$ cat src/rtl/uart_pkg.sv
// Shared UART definitions (receiver and transmitter): line levels, parity sense, state encoding.
// The PARITY receive state exists only when UART_RX_PARITY_EN is defined.
package uart_pkg;

    localparam logic UART_IDLE_LVL    = 1'b1;
    localparam logic PAR_ODD          = 1'b0;
    localparam int   MIN_CLKS_PER_BIT = 4;

    typedef enum logic [2:0] {
        RX_IDLE   = 3'd0,
        RX_START  = 3'd1,
        RX_DATA   = 3'd2,
`ifdef UART_RX_PARITY_EN
        RX_PARITY = 3'd3,
`endif
        RX_STOP   = 3'd4,
        RX_BRK    = 3'd5
    } rx_st_t;

endpackage

$ cat src/rtl/uart_bit_timer.sv
// Bit-period counter for the UART receiver: counts 0..CLKS_PER_BIT-1 and wraps.
// Produces mid-bit and end-of-period strobes; restart holds the count at zero.
module uart_bit_timer #(
    parameter int CLKS_PER_BIT = 8
) (
    input  logic clk,
    input  logic clr_n,
    input  logic restart,
    output logic mid,
    output logic fin
);

    localparam int CW = (CLKS_PER_BIT > 1) ? $clog2(CLKS_PER_BIT) : 1;
    localparam logic [CW-1:0] MID_V = CW'(CLKS_PER_BIT / 2 - 1);
    localparam logic [CW-1:0] FIN_V = CW'(CLKS_PER_BIT - 1);

    logic [CW-1:0] cnt;

    always_ff @(posedge clk) begin
        if (!clr_n || restart) begin
            cnt <= '0;
        end else if (cnt == FIN_V) begin
            cnt <= '0;
        end else begin
            cnt <= cnt + 1'b1;
        end
    end

    assign mid = (cnt == MID_V);
    assign fin = (cnt == FIN_V);

endmodule

$ cat src/rtl/uart_rx_hs.sv
// UART receiver with mid-bit sampling, false-start rejection, stop check and a four-phase req/ack
// holding register. Define UART_RX_PARITY_EN to add an even-parity bit after the data bits.
module uart_rx_hs
    import uart_pkg::*;
#(
    parameter int DATA_BITS    = 8,
    parameter int CLKS_PER_BIT = 8
) (
    input  logic                 clk,
    input  logic                 clr_n,
    input  logic                 rcv,
    input  logic                 rcv_ack,
    output logic                 rcv_req,
    output logic [DATA_BITS-1:0] rcv_data,
    output logic                 frame_err,
    output logic                 overrun
);

    localparam int BW = $clog2(DATA_BITS);
    localparam logic [BW-1:0] LAST_BIT = BW'(DATA_BITS - 1);

    if (CLKS_PER_BIT < MIN_CLKS_PER_BIT) begin : g_bad_clks
        $error("uart_rx_hs: CLKS_PER_BIT below minimum");
    end
    if (DATA_BITS < 5 || DATA_BITS > 9) begin : g_bad_bits
        $error("uart_rx_hs: DATA_BITS outside 5..9");
    end

    rx_st_t st, st_nxt;

    logic                 rcv_meta, rs;
    logic                 tmr_restart, tmr_mid, tmr_fin;
    logic                 shift_en, commit_set, err_set, commit_pend, ack_wait;
    logic [BW-1:0]        bit_idx;
    logic [DATA_BITS-1:0] shreg;
    logic                 par_ok;

    always_ff @(posedge clk) begin
        if (!clr_n) begin
            rcv_meta <= UART_IDLE_LVL;
            rs       <= UART_IDLE_LVL;
        end else begin
            rcv_meta <= rcv;
            rs       <= rcv_meta;
        end
    end

    uart_bit_timer #(
        .CLKS_PER_BIT(CLKS_PER_BIT)
    ) u_timer (
        .clk    (clk),
        .clr_n  (clr_n),
        .restart(tmr_restart),
        .mid    (tmr_mid),
        .fin    (tmr_fin)
    );

`ifdef UART_RX_PARITY_EN
    logic par_smp, par_bit;

    always_ff @(posedge clk) begin
        if (!clr_n) begin
            par_bit <= 1'b0;
        end else if (par_smp) begin
            par_bit <= rs;
        end
    end

    // Even parity: data ones plus the parity bit must sum to PAR_ODD.
    assign par_ok = (((^shreg) ^ par_bit) == PAR_ODD);
`else
    assign par_ok = 1'b1;
`endif

    always_ff @(posedge clk) begin
        if (!clr_n) begin
            st <= RX_IDLE;
        end else begin
            st <= st_nxt;
        end
    end

    always_comb begin
        st_nxt      = st;
        tmr_restart = 1'b0;
        shift_en    = 1'b0;
        commit_set  = 1'b0;
        err_set     = 1'b0;
`ifdef UART_RX_PARITY_EN
        par_smp     = 1'b0;
`endif
        case (st)
            RX_IDLE: begin
                tmr_restart = 1'b1;
                if (rs != UART_IDLE_LVL) begin
                    st_nxt = RX_START;
                end
            end
            RX_START: begin
                // Re-centre the timer so later strobes land mid-bit.
                if (tmr_mid) begin
                    tmr_restart = 1'b1;
                    st_nxt      = (rs == UART_IDLE_LVL) ? RX_IDLE : RX_DATA;
                end
            end
            RX_DATA: begin
                if (tmr_fin) begin
                    shift_en = 1'b1;
                    if (bit_idx == LAST_BIT) begin
`ifdef UART_RX_PARITY_EN
                        st_nxt = RX_PARITY;
`else
                        st_nxt = RX_STOP;
`endif
                    end
                end
            end
`ifdef UART_RX_PARITY_EN
            RX_PARITY: begin
                if (tmr_fin) begin
                    par_smp = 1'b1;
                    st_nxt  = RX_STOP;
                end
            end
`endif
            RX_STOP: begin
                if (tmr_fin) begin
                    if (rs != UART_IDLE_LVL) begin
                        err_set = 1'b1;
                        st_nxt  = RX_BRK;
                    end else if (par_ok) begin
                        commit_set = 1'b1;
                        st_nxt     = RX_IDLE;
                    end else begin
                        err_set = 1'b1;
                        st_nxt  = RX_IDLE;
                    end
                end
            end
            RX_BRK: begin
                tmr_restart = 1'b1;
                if (rs == UART_IDLE_LVL) begin
                    st_nxt = RX_IDLE;
                end
            end
            default: begin
                st_nxt = RX_IDLE;
            end
        endcase
    end

    always_ff @(posedge clk) begin
        if (!clr_n) begin
            bit_idx <= '0;
            shreg   <= '0;
        end else begin
            if (st != RX_DATA) begin
                bit_idx <= '0;
            end else if (shift_en) begin
                bit_idx <= bit_idx + 1'b1;
            end
            if (shift_en) begin
                shreg[bit_idx] <= rs;
            end
        end
    end

    // ack_wait covers the return-to-zero phase: no new word until ack drops.
    always_ff @(posedge clk) begin
        if (!clr_n) begin
            commit_pend <= 1'b0;
            frame_err   <= 1'b0;
            rcv_req     <= 1'b0;
            rcv_data    <= '0;
            ack_wait    <= 1'b0;
            overrun     <= 1'b0;
        end else begin
            commit_pend <= commit_set;
            frame_err   <= err_set;
            if (rcv_req && rcv_ack) begin
                rcv_req  <= 1'b0;
                ack_wait <= 1'b1;
            end else if (ack_wait && !rcv_ack) begin
                ack_wait <= 1'b0;
            end
            if (commit_pend) begin
                if (!rcv_req && !ack_wait) begin
                    rcv_req  <= 1'b1;
                    rcv_data <= shreg;
                end else begin
                    overrun <= 1'b1;
                end
            end
        end
    end

endmodule

$ cat config.mk
export PLATFORM = asap7
export DESIGN_NAME = uart_rx_hs
export DESIGN_NICKNAME = d
export VERILOG_FILES = /design/src/rtl/uart_pkg.sv /design/src/rtl/uart_bit_timer.sv /design/src/rtl/uart_rx_hs.sv
export SDC_FILE = /design/constraint.sdc
export NUM_CORES = 1
export LEC_CHECK = 0
export BUFFER_PORTS_ARGS = -buffer_cell BUFx2_ASAP7_75t_R
export CAP_MARGIN = 30
export CORE_ASPECT_RATIO = 1.75
export CORE_MARGIN = 0.5
export CORE_UTILIZATION = 50
export CORNER = WC
export CTS_CLUSTER_DIAMETER = 40
export DETAILED_ROUTE_END_ITERATION = 12
export GPL_TIMING_DRIVEN = 1
export PLACE_DENSITY = 0.77
export SYNTH_ARGS = -nofsm -noshare
export SYNTH_HDL_FRONTEND = slang
export SYNTH_SLANG_ARGS = --single-unit
$ cat constraint.sdc
# times in ps, capacitances in fF
create_clock -name clk -period 460 [get_ports clk]
set_input_delay 92 -clock clk [delete_from_list [all_inputs] [get_ports clk]]
set_output_delay 92 -clock clk [all_outputs]
set_load 2 [all_outputs]
-- Word-level counts from Yosys, hierarchy flattened
Cells that the tools add are included.
- magnitude comparators: 2
- eq/ne operators: 14
- muxes and demuxes: 23
- bitwise logic cells: 2
- $add $sub $neg: 2
- reduce and logical (&&, ||, !) cells: 18
- operator list (operator ; number):
    3-bit two-way mux ; 7
    3-bit one-hot mux with 5 select lines ; 1
    3-bit == test (second input constant) ; 4
    2-bit inequality test (second input constant) ; 6
    1-bit two-way mux ; 11
    8-bit bitwise mux ; 1
    3-bit by 1-bit adder with 3-bit output (second input constant) ; 2
    3-bit by 2-bit == test with 1-bit output (second input constant) ; 2
    6-bit AND reduction ; 1
    2-bit OR reduction ; 3
    1-bit logical AND ; 4
    1-bit zero test ; 4
    3-bit by 4-bit less-than comparator with 1-bit output (second input constant) ; 1
    2-bit AND reduction ; 2
    1-bit demux with 3-bit select ; 1
    3-bit by 1-bit == test with 1-bit output (second input constant) ; 1
    3-bit by 1-bit greater-or-equal comparator with 1-bit output (second input constant) ; 1
    3-bit zero test ; 1
    3-bit by 2-bit inequality test with 1-bit output (second input constant) ; 1
    3-bit AND reduction ; 1
    2-bit two-way mux ; 1
    1-bit NOT ; 2
    1-bit one-hot mux with 2 select lines ; 1
    2-bit nonzero test ; 1
    1-bit logical OR ; 1
- input bits: 4
- flip-flop bits (word level): 32

-- Depth between registers and ports, before layout
Gate-level depths: netlist of run 1.
- word-level depth: 5
- gate-level depth with buffers: 7
- mapped depth without buffers: 5

-- Hierarchy
Synthesis of run 1 repeated with hierarchy kept, for this count alone.
- cell total of the unflattened synthesis: 180
- area, all modules: 23.007 µm²
- modules (own cells, without submodules) (module ; area each (µm²) ; cells an instance ; instances):
    uart_rx_hs ; 21.199 ; 166 ; 1
    uart_bit_timer ; 1.808 ; 14 ; 1

-- Least setup slack after synthesis of run 1
No wires, ideal clock.
- path type: register to register
- start point: register u_timer.cnt[0]
- end point: register shreg[7]
- data required time: 433.1 ps
- cell stages (with the launch flop): 8
- slack: 48.5 ps
- buffers on the path: 2
- period minus slack after synthesis: 411.5 ps
- arrival: 384.7 ps
- cells stage by stage: DFFHQNx1 > BUFx6f > OR3x1 > OR3x1 > OR4x1 > NAND2x1 > OA211x2 > BUFx6f
- cells in the longest elaborated chain, start to end: 3
- RTL lines (what ; line ; source):
    from (decl) ; uart_bit_timer.sv:17 ; logic [CW-1:0] cnt;
    from (signal assigned) ; uart_bit_timer.sv:25 ; cnt <= cnt + 1'b1;
    3-bit == test ; uart_bit_timer.sv:30 ; assign fin = (cnt == FIN_V);
    1-bit two-way mux ; uart_rx_hs.sv:107 ; if (tmr_fin) begin
    1-bit two-way mux ; uart_rx_hs.sv:92 ; case (st)
    to (signal, indexed assignment) ; uart_rx_hs.sv:163 ; shreg[bit_idx] <= rs;
    to (decl) ; uart_rx_hs.sv:35 ; logic [DATA_BITS-1:0] shreg;
Every way passes these cells.
A chain may end at the register's enable or synchronous reset.

-- Worst setup path after layout of run 1
- start point: register u_timer.cnt[2]
- end point: register shreg[7]
Same word-level chain as after synthesis.

==> results of run 1 <==
==> area by class of cell <==
class	count	share of cell area
Sequential cell	32	0.386
Multi-Input combinational cell	97	0.406
Tap cell	64	0.0773
Inverter	25	0.0453
Timing Repair Buffer	20	0.0604
Clock buffer	7	0.0248
==> synth_stat cells (all sizes together) (2+ instances only) <==
cell type / number / share of area
INV: 25 / 0.049
AND5: 3 / 0.016
OA211: 17 / 0.088
BUF: 26 / 0.10
XOR2: 2 / 0.014
OA21: 2 / 0.0091
AND3: 11 / 0.043
AND2: 6 / 0.023
NOR2: 2 / 0.0078
OAI21: 2 / 0.010
NAND2: 18 / 0.070
OR4: 2 / 0.0091
OR2: 2 / 0.0078
OR3: 12 / 0.047
AND4: 6 / 0.028
DFFHQN: 32 / 0.42
AO21: 7 / 0.027
==> flip-flops by register name, summed over array words and instances (netlist names) <==
| signal | count |
|---|---|
| ack_wait | 1 |
| bit_idx | 3 |
| commit_pend | 1 |
| frame_err | 1 |
| overrun | 1 |
| rcv_data | 8 |
| rcv_meta | 1 |
| rcv_req | 1 |
| rs | 1 |
| shreg | 8 |
| st | 3 |
| u_timer.cnt | 3 |
==> worst max-delay path: cells and delay by family, from the launching register on <==
kind | cells | cell delay [ps]
AO/OA/AOI/OAI | 1 | 41
flip-flops | 1 | 110
AND/OR/NAND/NOR | 4 | 231
==> logic make-up after synthesis <==
family                 after synthesis
flip-flops                          32
AO/OA/AOI/OAI                       30
buffers and inverters               51
AND/OR/NAND/NOR                     64
XOR/XNOR                             3
==> worst paths after layout <==
check / depth (start not counted) / end / from
worst max-delay path: 5 / shreg[7] / u_timer.cnt[2]
worst min-delay path: 2 / ack_wait / rcv_ack
worst max register to register: 5 / shreg[7] / u_timer.cnt[2]
worst min register to register: 1 / rs / rcv_meta
==> through the flow <==
| stage | instance area, sq um | power, uW | util |
|---|---|---|---|
| after floorplan | 22.5 | 94.5 | - |
| after global placement | 23.5 | 94.5 | 0.543 |
| after detailed placement | 23.5 | 95.1 | 0.543 |
| after CTS | 24.1 | 128 | 0.556 |
| after global routing | 24.1 | 131 | 0.556 |
| final | 24.1 | 127 | 0.556 |
==> routing by layer <==
layer,track usage,vias up
M7,0,-
M6,0,0
M5,0.0271,0
M4,0.0212,13
M3,0.155,43
M2,0.131,755
M1,-,588
==> power breakdown <==
part / switching, uW / internal, uW / leakage (uW)
logic: 10.8 / 10.2 / 0.211
registers: 3.36 / 67.9 / 0.0820
clock network: 20.1 / 14.8 / 0.00849
total: 34.2 / 92.9 / 0.302
==> cell usage in the layout (no fill, tap or decap) <==
cell,n
BUFx4f,2
AOI221x1,1
OA211x2,17
OR4x1,2
AO21x1,7
AOI21x1,1
AND4x1,5
XOR2x2,2
OR2x2,2
AND5x1,3
NOR2x1,2
NAND3x1,1
DFFHQNx1,32
BUFx2,25
OA21x2,2
AND4x2,1
AND2x2,6
OR3x1,12
OAI21x1,2
NOR3x1,1
INVx1,25
AND3x1,11
XNOR2x2,1
NAND2x1,18
==> flow_metrics.tcl, run 1 <==
set metrics [dict create \
    outcome "finished, final reports clean" \
    synth-xor-area-share 0.0214 \
    hold_class "input pin to flop" \
    gp_congestion 0.491 \
    ant_nets 0 \
    crit_fanout 6 \
    synth-seq-cells 32 \
    slew_violations 0 \
    fp.dieW_um 6.07 \
    route.m3.wl_um 173 \
    cts_buffers 5 \
    grt_pass1_wl_um 533 \
    placed_cells 238 \
    crit_required_ps 518 \
    cts_root_buf "BUFx2" \
    initial_core_util 0.518 \
    fillers 240 \
    path_clk_slew_ps 44 \
    core-area_sq_um 43.4 \
    fin_skew_ps 6.12 \
    synth_compound_area_frac 0.149 \
    worstSetupPathType "flop to flop" \
    final.setup.worst_slack_ps 62.5 \
    ys_warn_count 1 \
    first_pass_iters 2 \
    m2_length_um 105 \
    grt_overflow 0 \
    nNetsFinal 185 \
    crit_arrival_ps 456 \
    grt_max_degree 32 \
    clkSinkCount 32 \
    first_global_vias 1373 \
    grt.total_usage 0.0697 \
    fin_hold_ws_ps 39.2 \
    cts_setup_buffers 0 \
    cts.path.max_buffers 2 \
    fp-row-count 32 \
    ir_drop_mv 2.72 \
    routedWlPerCell_um 1.23 \
    cp-end-kind "flop" \
    die_area_sq_um 59.9 \
    htree_levels 2 \
    period_needed_ps 398 \
    yosys.area_share.simple 0.265 \
    leakage_uw 0.302 \
    syn_area_sq_um 22.5 \
    cts_tree "built" \
    portBuffers 14 \
    vias 1399 \
    drive_gt1_frac 0.320 \
    seq_area_sq_um 9.33 \
    syn_inst 180 \
    crit_top_cell "OR3x1" \
    multiInputGateArea_sq_um 9.80 \
    drc 0 \
    clock_latency_ps 74 \
    seq_area_frac_synth 0.415 \
    tns_ps 0 \
    ios 15 \
    avgSynthCellArea_sq_um 0.125 \
    finalWirelength_um 302 \
    worstPathCellList "OR3x1, OR3x1, OR4x1, NAND2x1, OA211x2" \
    start_kind "flop" \
    synth_nets 184 \
    wl_m4_um 14 \
    slowest_delay_ps 110 \
    areaGrowthSynthToFinish_pct 7.46 \
    timing.slew.headroom 0.541 \
    via_per_inst 5.71 \
    tightest_slew_ps 147 \
    max_cap_violations 0 \
    rsz0062_at_grt "no" \
    ys_dominant_reg_cell "DFFHQNx1" \
    top_layer "M5" \
    cts_resized 0 \
    fmax_mhz 2520 \
    hold_viol_final 0 \
    final.period_utilization 0.864 \
    postCtsHoldBufs 0 \
    dp_slack_ps 63.5 \
    fp.dieH_um 9.87 \
    diodes 0 \
    dp_hpwl_um 234 \
    r2r_slack_ps 62 \
    drtIter0Drc 41 \
    stdcell_count 245 \
    p_per_area_nw_per_um2 5280 \
    setup_viol 0 \
    synth_comb_area_leader "simple AND/OR/NAND/NOR gates" \
    async_reset_ff_frac 0 \
    synth.distinct_cells 26 \
    synth_fa_ha_area_frac 0 \
    cp_slowest_cell "DFFHQNx1" \
]
No activity file was read; power rests on OpenSTA's default activity.
==> run 2: changes to the inputs <==
CELL_PAD_IN_SITES_DETAIL_PLACEMENT = 0   (was not set)
CELL_PAD_IN_SITES_GLOBAL_PLACEMENT = 1   (was not set)
CORE_UTILIZATION = 46   (was 50)
PLACE_DENSITY = 0.86   (was 0.77)
==> flow_metrics.tcl, run 2 (synthesis gave the netlist of run 1 again) <==
set metrics [dict create \
    cts_resized 0 \
    die_area_sq_um 64.4 \
    grt_max_degree 32 \
    diodes 0 \
    nNetsFinal 185 \
    hold_class "input pin to flop" \
    via_per_inst 5.58 \
    start_kind "flop" \
    crit_arrival_ps 466 \
    initial_core_util 0.467 \
    fp-row-count 34 \
    top_regs "rcv_data (8), shreg (8)" \
    first_pass_iters 2 \
    outcome "finished, final reports clean" \
    cp-end-kind "flop" \
    grt_pass1_wl_um 536 \
    finalWirelength_um 313 \
    drc 0 \
    cts.path.max_buffers 2 \
    final_common_cell "DFFHQNx1" \
    timing.slew.headroom 0.538 \
    max_cap_violations 0 \
    drive_gt1_frac 0.324 \
    fmax_mhz 2470 \
    fin_area_sq_um 24.4 \
    crit_fanout 6 \
    grt_overflow 0 \
    period_needed_ps 406 \
    ios 15 \
    fp.dieW_um 6.28 \
    vias 1394 \
    rsz0062_at_grt "no" \
    setup_viol 0 \
    portBuffers 14 \
    crit_top_cell "OR3x1" \
    mostFrequentLayoutCells "DFFHQNx1 (32), BUFx2 (26), INVx1 (25), NAND2x1 (18), OA211x2 (17)" \
    worstPathCellList "OR3x1, OR3x1, OR4x1, NAND2x1, OA211x2" \
    drtIter0Drc 19 \
    leakage_uw 0.304 \
    routedWlPerCell_um 1.25 \
    grt.total_usage 0.0652 \
    ant_nets 0 \
    clkSinkCount 32 \
    tightest_slew_ps 148 \
    fin_hold_ws_ps 34.1 \
    route.m3.wl_um 176 \
    core-area_sq_um 48.1 \
    utilization 0.507 \
    tns_ps 0 \
    slew_violations 0 \
    cts_buffers 5 \
    path_clk_slew_ps 49 \
    cp_slowest_cell "DFFHQNx1" \
    ir_drop_mv 3.07 \
    stdcell_count 250 \
    postCtsHoldBufs 0 \
    cts_setup_buffers 0 \
    fin_skew_ps 8.04 \
    fp.dieH_um 10.2 \
    cts_tree "built" \
    cts_root_buf "BUFx2" \
    worstSetupPathType "flop to flop" \
    m2_length_um 108 \
    placed_cell_area_sq_um 23.7 \
    hold_viol_final 0 \
    wl_m4_um 16 \
    htree_levels 2 \
    crit_required_ps 521 \
    fillers 248 \
    slowest_delay_ps 112 \
    areaGrowthSynthToFinish_pct 8.50 \
    clock_latency_ps 77 \
    final.period_utilization 0.882 \
    p_per_area_nw_per_um2 5430 \
    gp_congestion 0.509 \
    first_global_vias 1347 \
    placed_cells 242 \
    dp_hpwl_um 237 \
]
-- run 2: changes by cell type in the layout (fill, tap and decap cells not counted), sizes merged --
cell / before / now
INV: 25 / 26
-- run 2: path summary, 6_finish.rpt --
path | from | end | slack [ps] | depth (start not counted)
min | rcv_ack | ack_wait | 34 | 2
max | u_timer.cnt[2] | shreg[7] | 54 | 5
max reg2reg | u_timer.cnt[2] | shreg[7] | 54 | 5
min reg2reg | rcv_meta | rs | 69 | 1
-- run 2: routing by layer --
layer / track usage / part of all wire
M7: 0 / 0
M3: 0.152 / 0.56
M4: 0.0204 / 0.051
M6: 0 / 0
M5: 0.0272 / 0.038
M2: 0.114 / 0.35
-- run 2: final cells by class --
class / count / area, sq um / area share
clock buffer: 7 / 0.642 / 0.0263
inverter: 25 / 1.09 / 0.0449
multi-input combinational: 97 / 9.80 / 0.402
timing repair buffer: 20 / 1.46 / 0.0598
clock inverter: 1 / 0.0729 / 0.00299
tap: 68 / 1.98 / 0.0813
sequential: 32 / 9.33 / 0.383
-- run 2: critical path: cells and delay by family, from the launching register on --
kind	cells	cell delay [ps]
AO/OA/AOI/OAI	1	41
flip-flops	1	112
AND/OR/NAND/NOR	4	237
-- run 2: where the power goes --
part           internal (uW)  switching, uW  leakage (uW)
Sequential              67.9           3.40        0.0820
Clock                   18.1           21.8        0.0110
Combinational           10.2           10.7         0.211
Total                   96.2           35.9         0.304
-- run 2: metrics by stage --
step	setup WS, ps	total power (uW)
6_report	54.3	132
5_1_grt	45.7	136
4_1_cts	55.2	133
3_5_place_dp	56.7	95.2
3_3_place_gp	69.6	94.7
2_1_floorplan	48.5	94.5
==> run 3: changes to the inputs <==
ABC_AREA = 1   (was not set)
BUFFER_PORTS_ARGS = -buffer_cell BUFx4_ASAP7_75t_R   (was -buffer_cell BUFx2_ASAP7_75t_R)
CORE_UTILIZATION = 47   (was 46)
==> flow_metrics.tcl, run 3 <==
set metrics [dict create \
    synth_common_cells "DFFHQNx1 (32), INVx1 (27), AOI21x1 (20)" \
    drc 0 \
    hold_path_depth 2 \
    async_reset_ff_frac 0 \
    cts_tree "built" \
    setup_viol 0 \
    synth_top_area_share 0.393 \
    avgSynthCellArea_sq_um 0.130 \
    finalWirelength_um 357 \
    cts_buffers 5 \
    m2_length_um 118 \
    period_needed_ps 404 \
    diodes 0 \
    initial_core_util 0.488 \
    ir_drop_mv 2.04 \
    fmax_mhz 2480 \
    synth_nets 187 \
    grt_pass1_wl_um 630 \
    p_per_area_nw_per_um2 6210 \
    portBuffers 14 \
    ys_dominant_reg_cell "DFFHQNx1" \
    cts.path.max_buffers 2 \
    path_clk_slew_ps 45 \
    worstPathCellList "NAND2x2, NOR2x2, NAND2x2, NOR2x1, NAND2x1, OAI21x1, AOI21x1" \
    crit_required_ps 512 \
    cp_slowest_cell "DFFHQNx1" \
    die_area_sq_um 66.2 \
    max_cap_violations 0 \
    grt_max_degree 18 \
    synth-seq-cells 32 \
    ant_nets 0 \
    fp.dieH_um 10.4 \
    worstSetupPathType "flop to flop" \
    dp_slack_ps 63.5 \
    first_pass_iters 3 \
    cts_setup_buffers 0 \
    synth_area_leader_cell "DFFHQNx1" \
    crit_arrival_ps 456 \
    dp_hpwl_um 294 \
    postCtsHoldBufs 0 \
    post-synth-top-count-cell "DFFHQNx1" \
    clock_latency_ps 74 \
    gp_congestion 0.500 \
    fin_area_sq_um 27.1 \
    hold_class "input pin to flop" \
    final.setup.worst_slack_ps 56.1 \
    routedWlPerCell_um 1.33 \
    drive_gt1_frac 0.220 \
    ff2ff_path_depth 7 \
    seq_area_frac_synth 0.393 \
    ios 15 \
    synth_area_leaders "DFFHQNx1 (39%), AOI21x1 (9.8%), NOR2x1 (7.0%)" \
    grt_overflow 0 \
    crit_top_cell "NAND2x2" \
    placed_cell_area_sq_um 26.5 \
    leakage_uw 0.335 \
    syn_inst 183 \
    nNetsFinal 203 \
    tns_ps 0 \
    first_global_vias 1462 \
    crit_fanout 8 \
    htree_levels 2 \
    top_regs "rcv_data (8), shreg (8)" \
    hold_viol_final 0 \
    timing.slew.headroom 0.596 \
    fin_skew_ps 7.03 \
    slew_violations 0 \
    rsz0062_at_grt "no" \
    wl_m4_um 12 \
    drtIter0Drc 14 \
    final_common_cell "DFFHQNx1" \
    outcome "finished, final reports clean" \
    cts_resized 0 \
    cp-end-kind "flop" \
    core-area_sq_um 48.6 \
    route.m3.wl_um 213 \
    tightest_slew_ps 129 \
    syn_area_sq_um 23.7 \
    ys_warn_count 1 \
    synth.distinct_cells 29 \
    clkSinkCount 32 \
    fp-row-count 34 \
    final.period_utilization 0.878 \
    mostFrequentLayoutCells "DFFHQNx1 (32), INVx1 (27), AOI21x1 (20), NOR2x1 (19), AO21x1 (17)" \
    start_kind "flop" \
    grt.total_usage 0.0740 \
    areaGrowthSynthToFinish_pct 14.2 \
    fp.dieW_um 6.37 \
    vias 1443 \
    cts_root_buf "BUFx2" \
    slowest_delay_ps 132 \
    via_per_inst 5.38 \
]
[run 3: layout make-up]
class | instances | area, sq um
Timing Repair Buffer | 16 | 1.59
Tap cell | 68 | 1.98
Clock buffer | 8 | 0.627
Sequential cell | 32 | 9.33
Fill cell | 267 | 21.5
Inverter | 29 | 1.31
Multi-Input combinational cell | 115 | 12.2
[run 3: through the flow]
stage	utilization	instances	power, uW	hold slack, ps
6_report	0.558	268	168	45.4
5_1_grt	0.558	268	173	40.3
4_1_cts	0.558	268	168	44.2
3_5_place_dp	0.545	260	135	69.5
3_3_place_gp	0.545	260	135	68.5
2_1_floorplan	-	183	135	67.4
[run 3: critical path: cells and delay by family, from the launching register on]
kind | cells | cell delay, ps
flip-flops | 1 | 132
AND/OR/NAND/NOR | 5 | 207
AO/OA/AOI/OAI | 2 | 41
[run 3: metal layers]
| layer | up-vias | GRT usage | part of all wire |
|---|---|---|---|
| M7 | - | 0 | 0 |
| M6 | 0 | 0 | 0 |
| M5 | 0 | 0.0340 | 0.034 |
| M4 | 15 | 0.0194 | 0.034 |
| M3 | 33 | 0.175 | 0.60 |
| M2 | 771 | 0.126 | 0.33 |
| M1 | 624 | - | - |
[run 3: kinds of logic (layout without fill, tap and decap cells)]
family	after synthesis	in the layout	share of synthesized area
DFF	32	32	0.393
and+or+nand+nor	65	65	0.284
xor gates and xnor gates	1	1	0.00676
AOI/OAI and AO/OA	49	49	0.226
buffers and inverters	36	53	0.0904
[run 3: power breakdown]
group | internal, uW | switching [uW] | total [uW]
registers | 70.4 | 7.23 | 77.7
clock network | 15.0 | 20.3 | 35.3
logic | 21.5 | 33.4 | 55.2
[run 3: path summary, 6_finish.rpt]
kind | end | start | slack (ps)
max | shreg[4] | st[0] | 56
max reg2reg | shreg[4] | st[0] | 56
min reg2reg | rs | rcv_meta | 70
min | rs | clr_n | 45
